## config.mk

```make
export PLATFORM = ihp-sg13g2
export DESIGN_NAME = mul_m5_writeback
export DESIGN_NICKNAME = d
export VERILOG_FILES = /design/src/rtl/mul_m5_writeback.sv
export SDC_FILE = /design/constraint.sdc
export NUM_CORES = 1
export LEC_CHECK = 0
export ABC_AREA = 1
export BUFFER_PORTS_ARGS = -buffer_cell sg13g2_buf_2
export CAP_MARGIN = 20
export CELL_PAD_IN_SITES_DETAIL_PLACEMENT = 1
export CELL_PAD_IN_SITES_GLOBAL_PLACEMENT = 1
export CORE_MARGIN = 25
export CORE_UTILIZATION = 49
export CTS_CLUSTER_SIZE = 4
export DETAILED_ROUTE_END_ITERATION = 7
export PLACE_DENSITY = 0.84
export SLEW_MARGIN = 20
export SYNTH_ARGS = -nofsm -noshare
export SYNTH_HDL_FRONTEND = slang
export SYNTH_SLANG_ARGS = --single-unit
```

## constraint.sdc

```tcl
create_clock -name clk -period 1.4 [get_ports clk]
set_input_delay 0.21 -clock clk [delete_from_list [all_inputs] [get_ports clk]]
set_output_delay 0.21 -clock clk [all_outputs]
set_load 0.01 [all_outputs]
```

## src/rtl/mul_m5_writeback.sv

```systemverilog
// Multiply pipeline writeback stage: a DEPTH-entry skid FIFO between the M4 register and the ROB write port.
// Define MUL_WB_PERF_EN to add the saturating perf_stall_cycles / perf_wb_count counters.
module mul_m5_writeback #(
    parameter int WORD_SIZE       = 32,
    parameter int INSTR_TYPE_SZ   = 2,
    parameter int ROB_ENTRY_WIDTH = 3,
    parameter int DEPTH           = 2
) (
    input  logic                       clk,
    input  logic                       reset,
    input  logic                       in_valid,
    input  logic [INSTR_TYPE_SZ-1:0]   in_type,
    input  logic [WORD_SIZE-1:0]       in_pc,
    input  logic [WORD_SIZE-1:0]       in_result,
    input  logic [ROB_ENTRY_WIDTH-1:0] in_rob_id,
    output logic                       stall_out,
    output logic                       wb_valid,
    output logic [INSTR_TYPE_SZ-1:0]   wb_type,
    output logic [WORD_SIZE-1:0]       wb_pc,
    output logic [WORD_SIZE-1:0]       wb_result,
    output logic [ROB_ENTRY_WIDTH-1:0] wb_rob_id,
`ifdef MUL_WB_PERF_EN
    output logic [31:0]                perf_stall_cycles,
    output logic [31:0]                perf_wb_count,
`endif
    input  logic                       wb_ready
);

    localparam int PTR_W = $clog2(DEPTH);
    localparam int CNT_W = PTR_W + 1;
    localparam logic [CNT_W-1:0] DEPTH_C = CNT_W'(DEPTH);

    typedef struct packed {
        logic [INSTR_TYPE_SZ-1:0]   typ;
        logic [WORD_SIZE-1:0]       pc;
        logic [WORD_SIZE-1:0]       result;
        logic [ROB_ENTRY_WIDTH-1:0] rob_id;
    } entry_t;

    entry_t             mem_r [DEPTH];
    logic [PTR_W-1:0]   rd_ptr_r;
    logic [PTR_W-1:0]   wr_ptr_r;
    logic [CNT_W-1:0]   count_r;
    logic [CNT_W-1:0]   count_nxt_s;
    logic               stall_r;
    logic               valid_r;
    logic               push_s;
    logic               pop_s;
    entry_t             in_entry_s;
    entry_t             head_s;
    entry_t             out_s;

    // stall_r gates push, so held in_* is never sampled while FULL (even if a pop happens this cycle)
    assign push_s = in_valid & ~stall_r;
    assign pop_s  = valid_r & wb_ready;

    assign in_entry_s.typ    = in_type;
    assign in_entry_s.pc     = in_pc;
    assign in_entry_s.result = in_result;
    assign in_entry_s.rob_id = in_rob_id;

    // Next occupancy from the push/pop pair
    always_comb begin
        count_nxt_s = count_r;
        case ({push_s, pop_s})
            2'b10:   count_nxt_s = count_r + CNT_W'(1);
            2'b01:   count_nxt_s = count_r - CNT_W'(1);
            default: count_nxt_s = count_r;
        endcase
    end

    // Pointers, occupancy and the registered stall/valid decodes of the next occupancy
    always_ff @(posedge clk) begin
        if (reset) begin
            count_r  <= '0;
            rd_ptr_r <= '0;
            wr_ptr_r <= '0;
            stall_r  <= 1'b0;
            valid_r  <= 1'b0;
        end else begin
            count_r <= count_nxt_s;
            if (push_s) begin
                wr_ptr_r <= wr_ptr_r + PTR_W'(1);
            end
            if (pop_s) begin
                rd_ptr_r <= rd_ptr_r + PTR_W'(1);
            end
            stall_r <= (count_nxt_s == DEPTH_C);
            valid_r <= (count_nxt_s != CNT_W'(0));
        end
    end

    // Entry storage; deliberately not cleared by reset
    always_ff @(posedge clk) begin
        if (push_s) begin
            mem_r[wr_ptr_r] <= in_entry_s;
        end
    end

    // Head read, forced to zero while empty
    always_comb begin
        head_s = mem_r[rd_ptr_r];
        if (valid_r) begin
            out_s = head_s;
        end else begin
            out_s = '0;
        end
    end

    assign stall_out = stall_r;
    assign wb_valid  = valid_r;
    assign wb_type   = out_s.typ;
    assign wb_pc     = out_s.pc;
    assign wb_result = out_s.result;
    assign wb_rob_id = out_s.rob_id;

`ifdef MUL_WB_PERF_EN
    logic [31:0] perf_stall_r;
    logic [31:0] perf_wb_r;

    // Saturating stall-cycle and pop counters
    always_ff @(posedge clk) begin
        if (reset) begin
            perf_stall_r <= 32'h0000_0000;
            perf_wb_r    <= 32'h0000_0000;
        end else begin
            if (stall_r && (perf_stall_r != 32'hFFFF_FFFF)) begin
                perf_stall_r <= perf_stall_r + 32'h0000_0001;
            end
            if (pop_s && (perf_wb_r != 32'hFFFF_FFFF)) begin
                perf_wb_r <= perf_wb_r + 32'h0000_0001;
            end
        end
    end

    assign perf_stall_cycles = perf_stall_r;
    assign perf_wb_count     = perf_wb_r;
`else
    // No performance counters in this build
`endif

endmodule

```

==> results of run 1 <==
## flip-flops by register name (all words and copies together), names as in the netlist, named ones only
register   cells
count_r        2
mem_r        138
rd_ptr_r       1
stall_out      1
wb_valid       1
wr_ptr_r       1
## tightest hold or removal path: cells and delay by family
kind | cells | cell delay (ns)
AND/OR/NAND/NOR | 1 | 0.04
buffers and inverters | 1 | 0.06
AO/OA/AOI/OAI | 1 | 0.04
## path summary, 6_finish.rpt
path                                from                     end  slack, ns
setup / recovery     wb_valid$_SDFF_PP0_                wb_pc[8]       0.05
hold / removal                  in_pc[7]  mem_r[1][42]$_DFFE_PP_       0.03
setup reg to reg    stall_out$_SDFF_PP0_  mem_r[1][33]$_DFFE_PP_       0.20
hold reg to reg   mem_r[1][53]$_DFFE_PP_  mem_r[1][53]$_DFFE_PP_       0.30
## per-stage QoR
step            util  instance area (um2)
2_1_floorplan      -                13600
3_3_place_gp   0.589                14500
5_1_grt        0.681                16800
6_report       0.681                16800
4_1_cts        0.670                16500
3_5_place_dp   0.589                14500
## Yosys cell counts
cell type and instances:
nor3_1 3, nand3_1 4, nor2_2 2, inv_1 77, buf_8 9, buf_16 14
nor2_1 1, dfrbpq_1 145, inv_2 2, nand2_1 58, a21oi_1 70, nor2b_1 1
xnor2_1 1, buf_2 12, tiehi 1, mux2_1 69, buf_4 1, o21ai_1 138
nand2_2 23, buf_1 11
## cells by family after synthesis
| kind of cell | Yosys count | synth area share |
|---|---|---|
| compound gates | 208 | 0.151 |
| buf+inv | 126 | 0.119 |
| xor+xnor | 1 | 0.00116 |
| flops | 145 | 0.567 |
| simple gates | 92 | 0.0617 |
| mux | 69 | 0.100 |
| other cells | 1 | 0.000580 |
## final cells by class
cell class              instances  area (um2)
tie cells                     145        1050
clock buffers                  49        1500
inverters                      79         434
clock inverters                15        81.6
multi-input cells             370        3980
fillers                      1529        7880
flip-flops and latches        145        7110
repair buffers                246        2660
## layer usage
layer	up-vias	GRT usage
Metal1	2916	-
Metal2	2653	0.244
Metal3	90	0.126
Metal4	0	0.000686
Metal5	-	0
## what timing repair did
| item | 4_1_cts | 5_1_grt |
|---|---|---|
| gates cloned | 0 | 0 |
| gates resized for setup | 29 | 31 |
| endpoints found under the hold margin | 20 | 6 |
| setup endpoints to repair | 54 | 47 |
| pin swaps | 0 | 1 |
| hold buffers | 18 | 6 |
## power groups by stage
| stage | clock, mW | combinational [mW] | sequential (mW) |
|---|---|---|---|
| 2_1_floorplan | 0 | 2.35 | 8.00 |
| 3_3_place_gp | 0 | 3.35 | 8.09 |
| 3_5_place_dp | 0 | 3.50 | 8.16 |
| 4_1_cts | 5.00 | 3.69 | 8.15 |
| 5_1_grt | 5.22 | 4.25 | 8.24 |
| 6_report | 4.95 | 3.83 | 8.14 |
==> results.toml, run 1 <==
[routing]
wirelength_metal2_um = 17500
routed.top_layer = "Metal4"
postRouteWirelength_um = 30200
via_count = 5659
drt_iter0_drc = 315
antenna_left = 0
vias_per_cell = 5.39
drcViolationCount = 0
dr_wl_metal4_um = 802
wl_metal3_um = 11800
drtPass1Iterations = 4
wl_per_cell_um = 28.7

[job]
cap_violations = 0

[setup_path]
cp.arrival_ns = 1.14
critical-path-max-stage-delay_ns = 0.22
crit_path_cell_trace = "buf_8 > buf_4 > o21ai_1 > a21oi_2 > buf_2"
required_ns = 1.19
path_class = "reg2out"
slowest_stage = "dfrbpq_2"
worst-path-buf-inv = 3
rr_worst_depth = 8
cp.depth = 5
end_kind = "output pin"
critPathMaxFanout = 8
crit_path_start_kind = "flip-flop"
path_delay_family = "buffers and inverters"

[synthesis]
synth_top_cell_by_area = "dfrbpq_1"
synthTopCellsByArea = "dfrbpq_1 57%, mux2_1 10%, o21ai_1 10%"
yosys_warnings = 1
syn-mean-instance-area_um2 = 19.5
syn-cell-area_um2 = 12500
ys_seq_area_frac = 0.567
netlist_instances = 642
synth_top_area_share = 0.567
synth-seq-cells = 145
synth.distinct_cells = 20

[clock_tree]
cts.path.max_buffers = 3
numCtsBuffers = 49
root_buffer = "buf_8"
h-tree-depth = 5
cts_tree = "built"
cts.sink_count = 145
clk_pin_slew_worst_paths_ns = 0.03
clk_latency_ns = 0.37
cts_setup_buffers = 0

[finish]
syn_to_final_growth_pct = 34.3
layout_commonest_cell = "buf_2"
fin_cells = 1049
antenna_cells = 0
layout_common_cells = "154 x buf_2, 145 x tiehi, 143 x dfrbpq_1"
drive_above_1_share = 0.260
nNetsFinal = 1109

[sta]
tightestPinTransition_ns = 0.263
relSlewSlack = 0.895
finalSetupTns_ns = 0
hold_viol_final = 0
fanout_violations = 1
finalSetupViolCount = 0
skew_ns = 0.00627
worst_hold_slack_ns = 0.0286
max_freq_mhz = 739
period_minus_slack_ns = 1.35
rsz0062_at_grt = "true"
final.setup.worst_slack_ns = 0.0463
period_share = 0.967
slew_viol_final = 0

[worst_hold_path]
min_path_cells = 3
hold_class = "in2reg"

[status]
violations = "fanout limit"
status = "complete, but fails checks"

[pwr]
p_clk_frac = 0.292
seqPwrFrac = 0.481
p_int_mw = 12.9
power_density_nw_per_um2 = 1010
vdd_drop_max_v = 0.0103
power.switching_mw = 4.06
pwr-share-comb = 0.226
p_sw_frac = 0.240
cellLeakagePower_nw = 518
power.total_mw = 16.9

[grt]
antenna_found_initial = 0
grt_max_degree = 17
overflow = 0
grt_pass1_wl_um = 45500
grt_pass1_vias = 6209
grt_use_total = 0.0895

[placement]
dp_slack_ns = 0.198
port_buffers = 143
gp_congestion = 0.549
hpwl_um = 21100
place_inst = 961

[floorplanning]
die_h_um = 210
start_util = 0.507
ios = 144
die-area_um2 = 44000
tap_cells = 0
die_x_um = 210
rows = 41
core-area_um2 = 24700
(Power assumes the default switching activity.)
==> run 2: changes to the inputs <==
--- a/config.mk
+++ b/config.mk
@@ -5,16 +5,15 @@
 export SDC_FILE = /design/constraint.sdc
 export NUM_CORES = 1
 export LEC_CHECK = 0
-export ABC_AREA = 1
 export BUFFER_PORTS_ARGS = -buffer_cell sg13g2_buf_2
 export CAP_MARGIN = 20
 export CELL_PAD_IN_SITES_DETAIL_PLACEMENT = 1
 export CELL_PAD_IN_SITES_GLOBAL_PLACEMENT = 1
 export CORE_MARGIN = 25
-export CORE_UTILIZATION = 49
+export CORE_UTILIZATION = 50
 export CTS_CLUSTER_SIZE = 4
 export DETAILED_ROUTE_END_ITERATION = 7
-export PLACE_DENSITY = 0.84
+export PLACE_DENSITY = 0.83
 export SLEW_MARGIN = 20
 export SYNTH_ARGS = -nofsm -noshare
 export SYNTH_HDL_FRONTEND = slang
==> results.toml, run 2 <==
[status]
status = "complete, but fails checks"
violations = "fanout limit"

[grt]
grt_use_total = 0.0783
antenna_found_initial = 0
grt_pass1_vias = 5160
grt_pass1_wl_um = 37800
overflow = 0
grt_max_degree = 17

[pwr]
vdd_drop_max_v = 0.00695
cellLeakagePower_nw = 549
power_density_nw_per_um2 = 996
power.total_mw = 16.4

[clock_tree]
clk_latency_ns = 0.36
clk_pin_slew_worst_paths_ns = 0.02
cts.sink_count = 145
cts_tree = "built"
root_buffer = "buf_8"
h-tree-depth = 5
numCtsBuffers = 49
cts.path.max_buffers = 3

[sta]
rsz0062_at_grt = "true"
period_minus_slack_ns = 1.36
relSlewSlack = 0.894
slew_viol_final = 0
period_share = 0.973
tightestPinTransition_ns = 0.266
fanout_violations = 1
finalSetupViolCount = 0
max_freq_mhz = 734
skew_ns = 0.00634
hold_viol_final = 0

[routing]
postRouteWirelength_um = 25000
drcViolationCount = 0
via_count = 4393
vias_per_cell = 5.13
antenna_left = 0
drtPass1Iterations = 4
drt_iter0_drc = 179
wl_per_cell_um = 29.1

[floorplanning]
tap_cells = 0
die_h_um = 207
rows = 41
die-area_um2 = 43000
core-area_um2 = 24300
start_util = 0.510
ios = 144
die_x_um = 207

[finish]
syn_to_final_growth_pct = 32.7
fin_cells = 857
layout_commonest_cell = "mux2_1"
nNetsFinal = 917
drive_above_1_share = 0.270
largestRegisters = "mem_r: 138 flops, count_r: 2 flops"
antenna_cells = 0
layout_common_cells = "208 x mux2_1, 162 x buf_2, 145 x tiehi"
largest_reg_flops = 138
top_register = "mem_r"

[synthesis]
synthFlopType = "dfrbpq_1"
yosys_warnings = 1
synth.distinct_cells = 25
syn-cell-area_um2 = 12400
synth_most_common_cell = "mux2_1"
ys_seq_area_frac = 0.573
netlist_instances = 488
synth_top_area_share = 0.573
syn-mean-instance-area_um2 = 25.4
synth_top_cell_by_area = "dfrbpq_1"
synth-seq-cells = 145
synthTopCellsByArea = "dfrbpq_1 57%, mux2_1 30%, and2_1 5.1%"
synth_common_cells = "208 x mux2_1, 145 x dfrbpq_1, 70 x and2_1"

[setup_path]
crit_path_start_kind = "flip-flop"
path_class = "reg2out"
critPathMaxFanout = 8
required_ns = 1.19
critical-path-max-stage-delay_ns = 0.24
cp.arrival_ns = 1.15
end_kind = "output pin"
crit_path_cell_trace = "buf_8 > buf_16 > mux2_1 > and2_1 > buf_2"
slowest_stage = "dfrbpq_2"

[placement]
port_buffers = 143
gp_congestion = 0.551
place_inst = 789
hpwl_um = 19000

[job]
cap_violations = 0

[worst_hold_path]
hold_class = "in2reg"
-- run 2: cell types whose count changed after synthesis, moves of 58 or more --
cell / previous run / this run
nand2_1: 58 / 0
a21oi_1: 70 / 1
o21ai_1: 138 / 0
mux2_1: 69 / 208
and2_1: 0 / 70
inv_1: 77 / 1
-- run 2: worst paths after layout --
check	end	cells after the start	startpoint	slack, ns
setup / recovery	wb_pc[31]	5	flip-flop	0.04
hold / removal	mem_r[0][11]$_DFFE_PP_	2	in_result[8]	0.04
setup reg to reg	mem_r[0][18]$_DFFE_PP_	5	stall_out$_SDFF_PP0_	0.26
hold reg to reg	mem_r[0][49]$_DFFE_PP_	1	mem_r[0][49]$_DFFE_PP_	0.32
-- run 2: worst max-delay path, delay by kind of cell, from the launching register on --
| kind | cells | cell delay [ns] |
|---|---|---|
| buffers and inverters | 3 | 0.30 |
| multiplexers | 1 | 0.17 |
| flip-flops | 1 | 0.24 |
| AND/OR/NAND/NOR | 1 | 0.08 |
-- run 2: through the flow --
stage	worst slack (ns)	TNS, ns	hold slack, ns	util	instance area (um2)
2_1_floorplan	0.463	0	0.299	-	13400
3_3_place_gp	0.249	0	0.308	0.603	14700
3_5_place_dp	0.225	0	0.309	0.603	14700
4_1_cts	0.00345	0	0.0142	0.670	16300
5_1_grt	-0.0465	-1.04	0.00621	0.676	16400
6_report	0.0377	0	0.0429	0.676	16400
-- run 2: power by group --
part           internal, mW  switching, mW  total, mW
clock                  3.42           1.48       4.89
sequential             7.70          0.581       8.28
combinational          2.01           1.19       3.21
-- run 2: kinds of logic (layout without fill, tap and decap cells) --
group / after synthesis / count (layout) / synth area share
AO/OA/AOI/OAI: 4 / 4 / 0.00380
XOR/XNOR: 4 / 4 / 0.00468
buffers and inverters: 36 / 261 / 0.0476
flip-flops: 145 / 145 / 0.573
multiplexers: 208 / 208 / 0.304
other: 1 / 145 / 0.000585
AND/OR/NAND/NOR: 90 / 90 / 0.0659
-- run 2: layout make-up --
cell class,count,area [um2]
Tie cell,145,1050
Fill cell,1380,7880
Timing Repair Buffer,196,2000
Multi-Input combinational cell,306,4700
Inverter,1,5.44
Clock inverter,15,81.6
Sequential cell,145,7110
Clock buffer,49,1500
-- run 2: repair_timing --
action	in CTS	in global routing
endpoints found under the hold margin	2	0
gates resized for setup	6	15
pin swaps	0	0
endpoints found under the setup margin	66	56
hold buffers	1	0
setup buffers	1	2
-- run 2: layer usage --
layer	global-route usage	wire length [um]	vias up
Metal5	0	0	-
Metal4	0	180	0
Metal3	0.113	10000	17
Metal2	0.211	14800	1984
Metal1	-	-	2392
==> run 3: changes to the inputs <==
--- a/config.mk
+++ b/config.mk
@@ -5,7 +5,7 @@
 export SDC_FILE = /design/constraint.sdc
 export NUM_CORES = 1
 export LEC_CHECK = 0
-export BUFFER_PORTS_ARGS = -buffer_cell sg13g2_buf_2
+export BUFFER_PORTS_ARGS = -buffer_cell sg13g2_buf_4
 export CAP_MARGIN = 20
 export CELL_PAD_IN_SITES_DETAIL_PLACEMENT = 1
 export CELL_PAD_IN_SITES_GLOBAL_PLACEMENT = 1
==> results.toml, run 3 (synthesis results as in run 2) <==
[sta]
tightestPinTransition_ns = 0.263
rsz0062_at_grt = "true"
period_minus_slack_ns = 1.37
hold_viol_final = 0
slew_viol_final = 0
relSlewSlack = 0.895
skew_ns = 0.00713
period_share = 0.977
max_freq_mhz = 731
fanout_violations = 1
finalSetupViolCount = 0
finalSetupTns_ns = 0

[clock_tree]
numCtsBuffers = 49
clk_latency_ns = 0.38
cts_tree = "built"
h-tree-depth = 5
cts.sink_count = 145
cts.path.max_buffers = 3
root_buffer = "buf_8"
clk_pin_slew_worst_paths_ns = 0.03

[finish]
layout_commonest_cell = "mux2_1"
layout_common_cells = "208 x mux2_1, 147 x buf_4, 145 x tiehi"
top_register = "mem_r"
final_util = 0.714
fillerInstances = 1334
syn_to_final_growth_pct = 40.1
largestRegisters = "mem_r: 138 flops, count_r: 2 flops"
nNetsFinal = 927
fin_cells = 867
design_area_um2 = 17400
drive_above_1_share = 0.271
largest_reg_flops = 138
antenna_cells = 0

[floorplanning]
ios = 144
start_util = 0.510
die-area_um2 = 43000
core-area_um2 = 24300
die_x_um = 207
die_h_um = 207
tap_cells = 0
rows = 41

[placement]
port_buffers = 143
hpwl_um = 19300
placed_area_um2 = 15400
gp_congestion = 0.544
place_inst = 790

[grt]
grt_pass1_wl_um = 38600
grt_max_degree = 17
grt_pass1_vias = 5205
grt_use_total = 0.0802
overflow = 0
antenna_found_initial = 0

[job]
cap_violations = 0

[routing]
via_count = 4557
drcViolationCount = 0
vias_per_cell = 5.26
postRouteWirelength_um = 26300
drtPass1Iterations = 4
antenna_left = 0
wl_per_cell_um = 30.3
drt_iter0_drc = 178

[pwr]
power_density_nw_per_um2 = 966
p_clk_frac = 0.294
seqPwrFrac = 0.494
pwr-share-comb = 0.212
power.total_mw = 16.8
cellLeakagePower_nw = 514
p_int_mw = 13.4
vdd_drop_max_v = 0.00987
power.switching_mw = 3.36
p_sw_frac = 0.200

[setup_path]
slowest_stage = "dfrbpq_2"
path_delay_family = "buffers and inverters"
crit_path_start_kind = "flip-flop"
end_kind = "output pin"
crit_path_cell_trace = "buf_2 > mux2_1 > and2_1 > buf_4"
cp.arrival_ns = 1.16
path_class = "reg2out"
required_ns = 1.19
reg2reg_setup_slack_ns = 0.24
worst-path-buf-inv = 2
critPathMaxFanout = 8
critical-path-max-stage-delay_ns = 0.24

[status]
status = "complete, but fails checks"
violations = "fanout limit"

[worst_hold_path]
hold_class = "in2reg"
-- run 3: path summary, 6_finish.rpt --
path                               start                     end  depth (start not counted)
setup / recovery               flip-flop            wb_result[7]                          4
hold / removal                 in_pc[16]  mem_r[1][51]$_DFFE_PP_                          2
setup reg to reg    stall_out$_SDFF_PP0_  mem_r[0][67]$_DFFE_PP_                          5
hold reg to reg   mem_r[1][51]$_DFFE_PP_  mem_r[1][51]$_DFFE_PP_                          1
-- run 3: per-layer routing --
metal | vias up | wire (um) | GRT usage
Metal1 | 2416 | - | -
Metal2 | 2100 | 15800 | 0.216
Metal3 | 41 | 10200 | 0.115
Metal4 | 0 | 250 | 0.000934
Metal5 | - | 0 | 0
-- run 3: power groups by stage --
stage,registers (mW),logic [mW],clock network [mW]
6_report,8.29,3.56,4.93
5_1_grt,8.43,3.85,5.20
4_1_cts,8.30,3.50,4.95
3_5_place_dp,8.32,3.37,0
3_3_place_gp,8.23,3.27,0
2_1_floorplan,8.08,2.33,0
-- run 3: what timing repair did --
| action | in CTS | in global routing |
|---|---|---|
| endpoints found under the hold margin | 4 | 2 |
| cloned | 0 | 0 |
| setup endpoints to repair | 60 | 55 |
| setup buffers | 1 | 9 |
| hold buffers | 1 | 2 |
| resized for setup | 25 | 9 |
-- run 3: area by class of cell --
class / count / area, um2 / share of cell area
timing repair buffer: 206 / 2920 / 0.168
tie: 145 / 1050 / 0.0606
multi-input combinational: 306 / 4700 / 0.270
inverter: 1 / 5.44 / 0.000313
clock buffer: 49 / 1500 / 0.0866
clock inverter: 15 / 81.6 / 0.00470
sequential: 145 / 7110 / 0.409
-- run 3: per-stage QoR --
| stage | setup slack (ns) | hold WS, ns |
|---|---|---|
| 3_3_place_gp | 0.248 | 0.308 |
| 2_1_floorplan | 0.463 | 0.299 |
| 6_report | 0.0325 | 0.0331 |
| 3_5_place_dp | 0.204 | 0.310 |
| 4_1_cts | 0.00111 | 0.00894 |
| 5_1_grt | -0.0404 | -0.000620 |
